==> src/rtl/error_dac_drive.sv <==
// Integrates +/-DAPL steps into a saturating signed error count and drives
// a sign-magnitude PWM whose duty is latched only at the start of each period.
module error_dac_drive #(
  parameter int LIMIT    = 384,
  parameter int PWM_BITS = 9
) (
  input  logic       clk,
  input  logic       rst,
  input  logic       pdapl,
  input  logic       mdapl,
  input  logic       err_en,
  input  logic       ovf_clr,
  output logic [9:0] count,
  output logic       sign,
  output logic       pwm,
  output logic       zero,
  output logic       ovf,
  output logic       period_start
);
  localparam int CW = 10;
  localparam logic signed [CW-1:0] LIM_P = CW'(LIMIT);
  localparam logic signed [CW-1:0] LIM_N = CW'(-LIMIT);
  localparam logic signed [CW-1:0] ONE   = CW'(1);

  logic                       pd_q, pd_qq, md_q, md_qq;
  logic                       live_q;
  logic signed [CW-1:0]       count_q, count_d;
  logic                       zero_q, ovf_q, ovf_d;
  logic        [PWM_BITS-1:0] cnt_q, cnt_d;
  logic        [PWM_BITS-1:0] duty_q, duty_d;
  logic                       sign_q, sign_d, pwm_q;
  logic                       p_step, m_step, ps;
  logic        [CW-1:0]       mag;

  assign p_step = pd_q & ~pd_qq;
  assign m_step = md_q & ~md_qq;
  // live_q is low only on the first cycle after reset; the counter holds at 0
  // for that cycle so the first period_start lands one clock after rst drops.
  assign ps     = live_q && (cnt_q == '0);

  always_comb begin
    count_d = count_q;
    ovf_d   = ovf_q;
    if (ovf_clr) ovf_d = 1'b0;
    if (!err_en) begin
      count_d = '0;
    end else if (p_step && m_step) begin
      count_d = count_q;
    end else if (p_step) begin
      if (count_q == LIM_P) ovf_d = 1'b1;
      else                  count_d = count_q + ONE;
    end else if (m_step) begin
      if (count_q == LIM_N) ovf_d = 1'b1;
      else                  count_d = count_q - ONE;
    end
  end

  always_comb begin
    mag    = count_q[CW-1] ? CW'(-count_q) : CW'(count_q);
    duty_d = duty_q;
    sign_d = sign_q;
    if (ps) begin
      duty_d = err_en ? PWM_BITS'(mag) : '0;
      sign_d = err_en & count_q[CW-1];
    end
    cnt_d = live_q ? cnt_q + PWM_BITS'(1) : cnt_q;
  end

  always_ff @(posedge clk) begin
    if (rst) begin
      pd_q    <= 1'b0;
      pd_qq   <= 1'b0;
      md_q    <= 1'b0;
      md_qq   <= 1'b0;
      live_q  <= 1'b0;
      count_q <= '0;
      zero_q  <= 1'b1;
      ovf_q   <= 1'b0;
      cnt_q   <= '0;
      duty_q  <= '0;
      sign_q  <= 1'b0;
      pwm_q   <= 1'b0;
    end else begin
      pd_q    <= pdapl;
      md_q    <= mdapl;
      // Prime qq from the raw input on the first cycle so a level already
      // high when reset releases is not mistaken for a rising edge.
      pd_qq   <= live_q ? pd_q : pdapl;
      md_qq   <= live_q ? md_q : mdapl;
      live_q  <= 1'b1;
      count_q <= count_d;
      zero_q  <= (count_d == '0);
      ovf_q   <= ovf_d;
      cnt_q   <= cnt_d;
      duty_q  <= duty_d;
      sign_q  <= sign_d;
      pwm_q   <= (cnt_q < duty_d);
    end
  end

  assign count        = count_q;
  assign zero         = zero_q;
  assign ovf          = ovf_q;
  assign sign         = sign_q;
  assign pwm          = pwm_q;
  assign period_start = ps;
endmodule

==> config.mk <==
export PLATFORM = asap7
export DESIGN_NAME = error_dac_drive
export DESIGN_NICKNAME = d
export VERILOG_FILES = /design/src/rtl/error_dac_drive.sv
export SDC_FILE = /design/constraint.sdc
export NUM_CORES = 1
export LEC_CHECK = 0
export BUFFER_PORTS_ARGS = -buffer_cell BUFx2_ASAP7_75t_R
export CORE_ASPECT_RATIO = 0.5
export CORE_UTILIZATION = 53
export CORNER = TC
export DETAILED_ROUTE_END_ITERATION = 10
export GPL_TIMING_DRIVEN = 0
export PLACE_DENSITY = 0.81
export SYNTH_ARGS = -nofsm -noshare
export SYNTH_HDL_FRONTEND = slang
export SYNTH_SLANG_ARGS = --single-unit
==> constraint.sdc <==
# times in ps, capacitances in fF
create_clock -name clk -period 390 [get_ports clk]
set_input_delay 39 -clock clk [delete_from_list [all_inputs] [get_ports clk]]
set_output_delay 39 -clock clk [all_outputs]
set_load 10 [all_outputs]
# Word level (Yosys, flattened, before mapping)
# Cells that the tools add are included.
# Widths: inputs -> output; s select.
# totals
register_bits	37
elab_cells	47
inputBits	6
# classes
n_mux	19
n_addsub	4
n_reduce_logical	4
bitwise_logic	5
order_cmp	1
eq_ne	2
# op_table
op	count
$mux 10	6
$mux 9	3
$eq 10x10->1 const B	2
$add 10x2->10 const B	1
$logic_not 10->1	1
$mux 1	10
$sub 10x2->10 const B	1
$add 9x1->9 const B	1
$logic_not 9->1	1
$lt 9x9->1	1
$neg 9->9	1
$and 1x1->1	3
$logic_and 1x1->1	2
$not 1->1	2

# Depth between registers and ports, before layout
# Gate-level depths: netlist (run 1).
# logic_depth
word_depth	7
depth_mapped	9
depth_no_buf	9

# Worst setup path after synthesis (run 1)
# Ideal clock, no wire load.
# synth_timing
path_type	register to register
from	register count_q[1], in the netlist count[1]
to	register pwm_q, in the netlist pwm
path_buffers	1
t_arrival_ps	328.3
slack_ps	41.6
stages_incl_launch_ff	10
t_required_ps	369.8
path_cell_list	DFFHQNx1 > BUFx3 > INVx1 > XNOR2x2 > OA211x2 > AOI21x1 > AND4x1 > OR5x1 > AND2x2 > OA211x2
# synth_via
elab_chain_len	5
# synth_rtl
item	line_no	text
start: declaration	27	logic signed [CW-1:0] count_q, count_d;
start signal: assignment	91	count_q <= count_d;
$neg 9->9	59	mag = count_q[CW-1] ? CW'(-count_q) : CW'(count_q);
$mux 9 *	59	
$mux 9 *	63	duty_d = err_en ? PWM_BITS'(mag) : '0;
$mux 9 *	62	if (ps) begin
$lt 9x9->1 *	97	pwm_q <= (cnt_q < duty_d);
end signal: assignment	97	
end: declaration	31	logic sign_q, sign_d, pwm_q;
# Every way passes the cells marked *; elsewhere a longest branch is shown, timed or not.
# A chain may end at the register's enable or synchronous reset.

# Worst setup path after layout (run 1)
# layout_timing
from	register count_q[2], in the netlist count[2]
to	register zero_q, in the netlist zero
# layout_via
elab_chain_len	7
# layout_rtl
item	line_no	text
$sub 10x2->10 / $eq 10x10->1 (equally long branches)	54, 53	
$mux 10	53	if (count_q == LIM_N) ovf_d = 1'b1;
$mux 10	52	end else if (m_step) begin
$mux 10	49	end else if (p_step) begin
$mux 10 *	47	end else if (p_step && m_step) begin
$mux 10 *	45	if (!err_en) begin
$logic_not 10->1 *	92	zero_q <= (count_d == '0);
end signal: assignment	92	
end: declaration	28	logic zero_q, ovf_q, ovf_d;
# Marks and branches as above.

==> results of run 1 <==
==> worst reg2reg max path: stages (launching register included) <==
cell      delay (ps)
DFFHQNx1          81
AND3x1            33
BUFx3             28
AND5x1            67
OR3x1             38
OAI21x1           16
NAND2x1           12
AO221x1           33
AND4x1            34
AO21x2            21
==> final cells by class <==
class                   count  area share (%)
well taps                  40            3.09
multi-input cells         203            55.4
plain buffers              15            3.20
clock buffers               6            1.54
clock inverters             2           0.463
flip-flops and latches     37            28.6
inverters                  31            3.71
repair buffers             21            4.05
==> per-layer routing <==
metal | part of all wire [%] | vias to the layer above
M1 | - | 1071
M3 | 49 | 210
M6 | 0 | 0
M5 | 2.5 | 0
M7 | 0 | -
M4 | 11 | 24
M2 | 38 | 1451
==> Yosys cell counts (all sizes together) <==
cell	number
AND5	6
AO32	2
OAI22	2
OA21	5
XOR2	3
INV	31
DFFHQN	37
AO21	20
AND4	11
AOI211	2
NAND2	19
OA222	1
OR4	5
BUF	15
AOI21	4
AND2	23
OR2	2
AO221	6
OR3	20
OA211	11
NOR2	16
AO22	4
OR5	4
OA22	1
OAI21	7
AND3	20
XNOR2	9
==> layout by cell type (no fill, tap or decap), types with 4 or more instances in the layout <==
| cell type | netlist | routed |
|---|---|---|
| OR3x1 | 20 | 20 |
| OR5x1 | 4 | 4 |
| XNOR2x2 | 8 | 8 |
| INVx1 | 28 | 28 |
| BUFx4 | 0 | 5 |
| OR4x1 | 5 | 5 |
| BUFx2 | 11 | 33 |
| AND3x1 | 20 | 20 |
| OA21x2 | 5 | 5 |
| NAND2x1 | 19 | 19 |
| DFFHQNx1 | 37 | 37 |
| AO21x1 | 19 | 19 |
| AOI21x1 | 4 | 4 |
| OA211x2 | 11 | 11 |
| AO22x1 | 4 | 4 |
| AND5x1 | 6 | 6 |
| AND2x2 | 23 | 23 |
| AO221x1 | 6 | 6 |
| AND4x1 | 11 | 11 |
| NOR2x1 | 16 | 16 |
| OAI21x1 | 7 | 7 |
==> power groups by stage <==
stage	sequential (mW)	clock (mW)	combinational, mW
2_1_floorplan	0.127	0	0.0596
3_3_place_gp	0.127	0	0.0687
3_5_place_dp	0.127	0	0.0690
4_1_cts	0.122	0.0688	0.0692
5_1_grt	0.123	0.0730	0.0724
6_report	0.122	0.0687	0.0698
==> logic make-up after synthesis <==
kind of cell           Yosys count  share of synthesized area (%)
XOR/XNOR                        12                           5.65
AND/OR/NAND/NOR                126                           33.6
flip-flops                      37                           31.4
AO/OA/AOI/OAI                   65                           21.7
buffers and inverters           46                           7.60
==> timing repair <==
| item | CTS | global route |
|---|---|---|
| hold buffers | 0 | 1 |
| setup buffers | 0 | 0 |
| endpoints found under the hold margin | 0 | 1 |
==> sequential cells by signal, summed over array words and instances, names as in the netlist <==
name / cells
cnt_q: 9
zero: 1
md_q: 1
pd_q: 1
md_qq: 1
count: 10
pwm: 1
pd_qq: 1
duty_q: 9
live_q: 1
sign: 1
ovf: 1
==> worst paths after layout <==
check | slack (ps) | to
hold reg to reg | 67 | duty_q[2]
setup reg to reg | 18 | zero
setup / recovery | 18 | zero
hold / removal | 1 | pd_q
==> through the flow <==
step | power (mW) | area, um^2 | instances | util (%)
global route | 0.268 | 37.8 | 355 | 61.7
floorplan | 0.186 | 34.3 | 286 | -
detailed placement | 0.196 | 36.9 | 346 | 60.3
CTS | 0.260 | 37.7 | 354 | 61.6
global placement | 0.196 | 36.9 | 346 | 60.3
finish | 0.261 | 37.8 | 355 | 61.7
==> results.yml, run 1 <==
worst_hold_path:
  hp-class: "primary input to flop"
  worstHoldStart: "pdapl"
  hold_path_depth: 2
finish:
  area_growth_pct: 10.1
  multi_input_area_um2: 20.9
  register_area_um2: 10.8
  fillers: 319
  nNetsFinal: 320
  drive_gt1_share_pct: 32.4
  diodes: 0
yosys:
  synth.cell_area_um2: 34.3
  yosys_register_bits: 37
  synth.largest_area_cell: "DFFHQNx1"
  ys_seq_area_share_pct: 31.4
  syn_area_per_cell_um2: 0.120
  synth.area.top_cells: "DFFHQNx1 31%, AND2x2 5.9%, AND3x1 5.1%"
  synth_warnings: 1
  mappedNetlistNets: 292
  syn-instance-count: 286
  synth.distinct_cells: 32
  synth_top_area_share_pct: 31.4
sta:
  finalSetupViolations: 0
  fmax_mhz: 2690
  postLayoutSetupSlackWorst_ps: 18.1
  grt_setup_unrepaired: "no"
  finalClockSkew_ps: 3.49
  period_needed_ps: 372
  maxSlewViolCount: 0
  hold_viol: 0
  fin_crit_sh_pct: 95.4
  setup_tns_ps: 0
  hold_ws_ps: 1.47
  relSlewSlack_pct: 75.4
  tightest_slew_ps: 78.7
die:
  core_area_um2: 61.2
  fp-row-count: 20
  die_h_um: 7.69
  die_w_um: 13.4
  io_pins: 21
  dieArea_um2: 103
  initial_utilization_pct: 56.0
critical_path:
  setup.worst_path.start_class: "flop"
  cp_cell_sequence: "AND3x1 -> BUFx3 -> AND5x1 -> OR3x1 -> OAI21x1 -> NAND2x1 -> AO221x1 -> AND4x1 -> AO21x2"
  cp_slowest_cell: "DFFHQNx1"
  path_buf_inv: 1
  arrival_ps: 417
  path_depth: 9
  end_kind: "flop"
  r2r_start: "count[2]"
  reg2reg_depth: 9
  critPathTopFamily: "simple AND/OR/NAND/NOR gates"
  worst_ep_required_time_ps: 435
  startpoint: "count[2]"
  worstPathMaxFanout: 10
  path_class: "flop to flop"
  slowest_delay_ps: 81
pwr:
  combPwrFrac_pct: 26.8
  seqPwrFrac_pct: 46.9
  power.share.switching_pct: 32.6
  p_per_area_nw_per_um2: 6910
  irDropWorstVdd_uv: 2240
  pwr-share-clk_pct: 26.4
  internal_power_uw: 176
  switching_power_uw: 85.0
  p_leak_nw: 35.4
grt:
  grt_pass1_wl_mm: 1.11
  grt_use_m3_pct: 17.0
  m4_usage_pct: 2.37
  busiest_layer: "M2"
  grt_use_total_pct: 8.31
  grt_pass1_vias: 2464
  use_m2_pct: 18.8
  grt_max_degree: 13
  grt_overflow: 0
drt:
  drtIter0Drc: 101
  totalWireLength_um: 673
  wl_m4_um: 71
  wire_per_inst_um: 1.90
  vias: 2756
  drc: 0
  dr.pass1.iters: 4
  m2Wirelength_um: 255
  m3_length_um: 328
  via_per_inst: 7.76
  ant_nets: 0
placed_design:
  portBuffers: 20
  gp_congestion: 0.549
  dp_hpwl_um: 521
  post-place-ws_ps: 22.9
clock_network:
  clk_path_buf_depth: 2
  htreeDepth: 2
  tritoncts: "built"
  cts.repair.resized: 0
  clkLatencyLatePin_ps: 56
  clk_pin_slew_ps: 23
  clock_sinks: 37
  cts_made_buffers: 5
  cts_root_buf: "BUFx4"
status:
  outcome: "finished, final reports clean"
run:
  maxCapViolCount: 0
No activity file was read; power rests on OpenSTA's default activity.
==> run 2: changes to the inputs <==
--- a/config.mk
+++ b/config.mk
@@ -12,6 +12,7 @@
 export DETAILED_ROUTE_END_ITERATION = 10
 export GPL_TIMING_DRIVEN = 0
 export PLACE_DENSITY = 0.81
+export RECOVER_POWER = 50
 export SYNTH_ARGS = -nofsm -noshare
 export SYNTH_HDL_FRONTEND = slang
 export SYNTH_SLANG_ARGS = --single-unit
==> run 2 against run 1 <==
  * Global-route usage did not move
  * Clock power barely moved
  * First-iteration DRC count rose by 23%
  * Die area did not move
==> results.yml, run 2 (synthesized netlist as in run 1, its figures left out) <==
status:
  outcome: "finished, final reports clean"
drt:
  vias: 2732
  ant_nets: 0
  drtIter0Drc: 124
  via_per_inst: 7.70
  wire_per_inst_um: 1.89
  totalWireLength_um: 672
  drc: 0
  dr.pass1.iters: 4
grt:
  grt_use_total_pct: 8.31
  busiest_layer: "M2"
  grt_pass1_wl_mm: 1.11
  use_m2_pct: 18.8
  grt_pass1_vias: 2464
  grt_overflow: 0
  m4_usage_pct: 2.37
  grt_max_degree: 13
  grt_use_m3_pct: 17.0
finish:
  fin_area_um2: 37.6
  mostFrequentLayoutCell: "DFFHQNx1"
  layout_common_cells: "37 x DFFHQNx1, 36 x BUFx2, 30 x INVx1, 23 x AND2x2"
  nNetsFinal: 320
  area_growth_pct: 9.69
  largest_reg_flops: 10
  diodes: 0
  final_core_util_pct: 61.5
  drive_gt1_share_pct: 31.7
pwr:
  pwr-share-clk_pct: 26.4
  seqPwrFrac_pct: 47.0
  p_per_area_nw_per_um2: 6920
  total_power_uw: 260
  p_leak_nw: 35.0
  internal_power_uw: 175
  switching_power_uw: 84.9
  power.share.switching_pct: 32.6
  irDropWorstVdd_uv: 2230
  combPwrFrac_pct: 26.7
clock_network:
  clk_path_buf_depth: 2
  clock_sinks: 37
  clkLatencyLatePin_ps: 56
  clk_pin_slew_ps: 24
  cts.repair.resized: 0
  tritoncts: "built"
  htreeDepth: 2
  cts_root_buf: "BUFx4"
  cts_setup_buffers: 0
  cts_made_buffers: 5
critical_path:
  rrSetupSlack_ps: 18
  cp_cell_sequence: "INVx1 -> AND4x1 -> NAND2x1 -> BUFx2 -> AO21x1 -> AND2x2 -> OR5x1 -> AND2x2 -> OA211x2"
  end_kind: "flop"
  slowest_delay_ps: 67
  path_class: "flop to flop"
  startpoint: "live_q"
  path_common_cell: "AND2x2"
  setup.worst_path.start_class: "flop"
  worstPathMaxFanout: 10
  r2r-end: "pwm"
  cp_slowest_cell: "DFFHQNx1"
  worst_ep_required_time_ps: 443
  reg2reg_depth: 9
  arrival_ps: 425
  r2r_start: "live_q"
worst_hold_path:
  hold_path_depth: 2
  worstHoldStart: "pdapl"
  hp-class: "primary input to flop"
  whs_endpoint: "pd_q"
sta:
  setup_tns_ps: 0
  hold_viol: 0
  finalSetupViolations: 0
  hold_ws_ps: 1.52
  maxSlewViolCount: 0
  grt_setup_unrepaired: "no"
  tightest_slew_ps: 77.4
  relSlewSlack_pct: 75.8
  finalClockSkew_ps: 3.82
  fmax_mhz: 2690
  fin_crit_sh_pct: 95.4
  period_needed_ps: 372
placed_design:
  dp_hpwl_um: 521
  placed_area_um2: 36.9
  portBuffers: 20
  gp_congestion: 0.549
die:
  fp-row-count: 20
  die_w_um: 13.4
  initial_utilization_pct: 56.0
  io_pins: 21
  dieArea_um2: 103
  die_h_um: 7.69
  core_area_um2: 61.2
run:
  maxCapViolCount: 0
## run 2: changes by cell type in the layout (fill, tap and decap cells not counted)
cell	change
BUFx2	+3
BUFx3	-2
INVx1	+2
INVx2	-2
BUFx6f	-1
## run 2: power by group through the flow
stage	combinational, mW	sequential [mW]	clock [mW]
global route	0.0720	0.123	0.0730
floorplan	0.0596	0.127	0
finish	0.0694	0.122	0.0687
global placement	0.0687	0.127	0
detailed placement	0.0690	0.127	0
CTS	0.0692	0.122	0.0688
## run 2: final cells by class
cell class                      count  area [um^2]
Fill cell                         323         23.6
Clock buffer                        6        0.583
Timing Repair Buffer               21         1.53
Inverter                           31         1.37
Sequential cell                    37         10.8
Buffer                             15         1.11
Multi-Input combinational cell    203         20.9
Tap cell                           40         1.17
Clock inverter                      2        0.175
## run 2: timing repair
| item | in CTS | in global routing |
|---|---|---|
| setup endpoints to repair | 0 | 0 |
| endpoints found under the hold margin | 0 | 1 |
| hold buffers | 0 | 1 |
## run 2: worst max path at each step
stage	to	cells after the start	slack [ps]
after detailed placement	zero	9	23
after global placement	pwm	9	27
after floorplan	pwm	9	42
after CTS	pwm	9	22
final	pwm	9	18
after global routing	pwm	9	8
## run 2: critical path, delay by kind of cell (launching register included)
| family | cells | cell delay, ps |
|---|---|---|
| AO/OA/AOI/OAI | 2 | 62 |
| buffers and inverters | 2 | 72 |
| flip-flops | 1 | 67 |
| AND/OR/NAND/NOR | 5 | 165 |
## run 2: layer usage
layer	vias up	wire length, um
M1	1071	-
M2	1448	252
M3	189	330
M4	24	71
M5	0	17
M6	0	0
M7	-	0
## run 2: per-stage QoR
step | std cells | worst slack (ps)
2_1_floorplan | 286 | 41.6
3_3_place_gp | 346 | 27.5
3_5_place_dp | 346 | 22.9
4_1_cts | 354 | 21.7
5_1_grt | 355 | 7.78
6_report | 355 | 17.9
==> run 3: changes to the inputs <==
--- a/config.mk
+++ b/config.mk
@@ -6,13 +6,16 @@
 export NUM_CORES = 1
 export LEC_CHECK = 0
 export BUFFER_PORTS_ARGS = -buffer_cell BUFx2_ASAP7_75t_R
+export CELL_PAD_IN_SITES_DETAIL_PLACEMENT = 1
+export CELL_PAD_IN_SITES_GLOBAL_PLACEMENT = 2
 export CORE_ASPECT_RATIO = 0.5
-export CORE_UTILIZATION = 53
+export CORE_UTILIZATION = 39
 export CORNER = TC
 export DETAILED_ROUTE_END_ITERATION = 10
 export GPL_TIMING_DRIVEN = 0
-export PLACE_DENSITY = 0.81
+export PLACE_DENSITY = 0.88
 export RECOVER_POWER = 50
+export SETUP_SLACK_MARGIN = 20.0
 export SYNTH_ARGS = -nofsm -noshare
 export SYNTH_HDL_FRONTEND = slang
 export SYNTH_SLANG_ARGS = --single-unit
==> run 3 against run 2 <==
  * Die area is 28% higher
  * Worst hold slack better by 2.2 ps
  * Fmax grew 0.38%
  * Flip-flop and latch count stayed put
  * Critical path type unchanged
  * Largest power group unchanged
==> results.yml, run 3 (synthesized netlist as in run 1, its figures left out) <==
status:
  outcome: "finished, final reports clean"
finish:
  area_growth_pct: 12.9
  largest_reg_flops: 10
  instances_no_fill: 367
  mostFrequentLayoutCell: "BUFx2"
  drive_gt1_share_pct: 33.2
  diodes: 0
  nNetsFinal: 324
  fin_area_um2: 38.7
  layout_common_cells: "37 x BUFx2, 36 x DFFHQNx1, 30 x INVx1, 23 x AND2x2"
placed_design:
  post-place-ws_ps: 20.1
  placed_area_um2: 37.2
  portBuffers: 20
  gp_congestion: 0.516
  dp_hpwl_um: 576
  dp.cells: 354
drt:
  vias: 2719
  drc: 0
  ant_nets: 0
  wire_per_inst_um: 2.16
  totalWireLength_um: 792
  dr.pass1.iters: 3
  via_per_inst: 7.41
  drtIter0Drc: 77
grt:
  grt_overflow: 0
  grt_max_degree: 14
  grt_pass1_wl_mm: 1.25
  grt_use_total_pct: 7.55
  grt_pass1_vias: 2513
clock_network:
  clkLatencyLatePin_ps: 59
  clk_path_buf_depth: 2
  clk_pin_slew_ps: 26
  tritoncts: "built"
  clock_sinks: 37
  cts_made_buffers: 5
  htreeDepth: 2
  cts_root_buf: "BUFx4"
pwr:
  p_leak_nw: 36.6
  irDropWorstVdd_uv: 1740
  p_per_area_nw_per_um2: 7730
  total_power_uw: 299
sta:
  fin_crit_sh_pct: 95.0
  maxSlewViolCount: 0
  relSlewSlack_pct: 76.3
  finalSetupViolations: 0
  postLayoutSetupSlackWorst_ps: 19.3
  finalClockSkew_ps: 3.57
  hold_viol: 0
  grt_setup_unrepaired: "yes"
  setup_tns_ps: 0
  period_needed_ps: 371
  fmax_mhz: 2700
  tightest_slew_ps: 75.9
die:
  die_h_um: 8.63
  core_area_um2: 85.7
  dieArea_um2: 132
  fp-row-count: 24
  initial_utilization_pct: 40.0
  die_w_um: 15.3
  io_pins: 21
critical_path:
  arrival_ps: 421
  r2r_start: "count[3]"
  cp_cell_sequence: "BUFx2 -> OR4x1 -> OR3x1 -> OR5x1 -> OA21x2 -> XNOR2x1 -> NAND2x1 -> AND4x1 -> AO21x2"
  cp_slowest_cell: "DFFHQNx1"
  path_class: "flop to flop"
  end_kind: "flop"
  setup.worst_path.start_class: "flop"
  critPathTopFamily: "simple AND/OR/NAND/NOR gates"
  path_buf_inv: 1
  worst_ep_required_time_ps: 440
  worstPathMaxFanout: 10
  startpoint: "count[3]"
  slowest_delay_ps: 57
run:
  maxCapViolCount: 0
worst_hold_path:
  worstHoldStart: "rst"
  hp-class: "primary input to flop"
==> run 3: what timing repair did <==
item                                   in CTS  in global routing
endpoints found under the hold margin       2                  0
hold buffers                                2                  0
setup endpoints to repair                   2                  2
pin swaps                                   0                  0
resized for setup                           1                  1
setup buffers                               0                  3
==> run 3: worst paths after layout <==
kind / endpoint / slack, ps / cells past startpoint
min reg2reg: duty_q[2] / 66 / 1
max: zero / 19 / 9
min: zero / 4 / 2
max reg2reg: zero / 19 / 9
==> run 3: worst reg2reg max path, stage by stage (launching register included) <==
cell and delay, ps:
DFFHQNx1 57, BUFx2 37, OR4x1 57, OR3x1 48, OR5x1 51, OA21x2 21
XNOR2x1 26, NAND2x1 15, AND4x1 31, AO21x2 21
==> run 3: metrics by stage <==
stage	hold slack (ps)	utilization, %
finish	3.72	45.2
global placement	63.0	43.4
floorplan	45.0	-
global route	2.62	45.2
detailed placement	63.4	43.4
CTS	3.65	45.0
==> run 3: metal layers <==
| metal | up-vias | GRT usage, % | wire [um] |
|---|---|---|---|
| M1 | 1079 | - | - |
| M4 | 22 | 1.73 | 49 |
| M5 | 0 | 2.38 | 24 |
| M2 | 1487 | 18.3 | 334 |
| M6 | 0 | 0 | 0 |
| M3 | 131 | 14.3 | 384 |
| M7 | - | 0 | 0 |
==> run 3: report_power, final <==
part           switching [mW]  internal, mW
combinational          0.0415        0.0292
sequential            0.00411         0.118
clock                  0.0451        0.0612
==> run 3: cell type report <==
| type | count | area, um^2 |
|---|---|---|
| well taps | 48 | 1.40 |
| flip-flops and latches | 37 | 10.8 |
| repair buffers | 25 | 1.85 |
| clock inverters | 1 | 0.117 |
| plain buffers | 15 | 1.11 |
| fillers | 575 | 47.0 |
| clock buffers | 7 | 1.15 |
| multi-input cells | 203 | 20.9 |
| inverters | 31 | 1.37 |
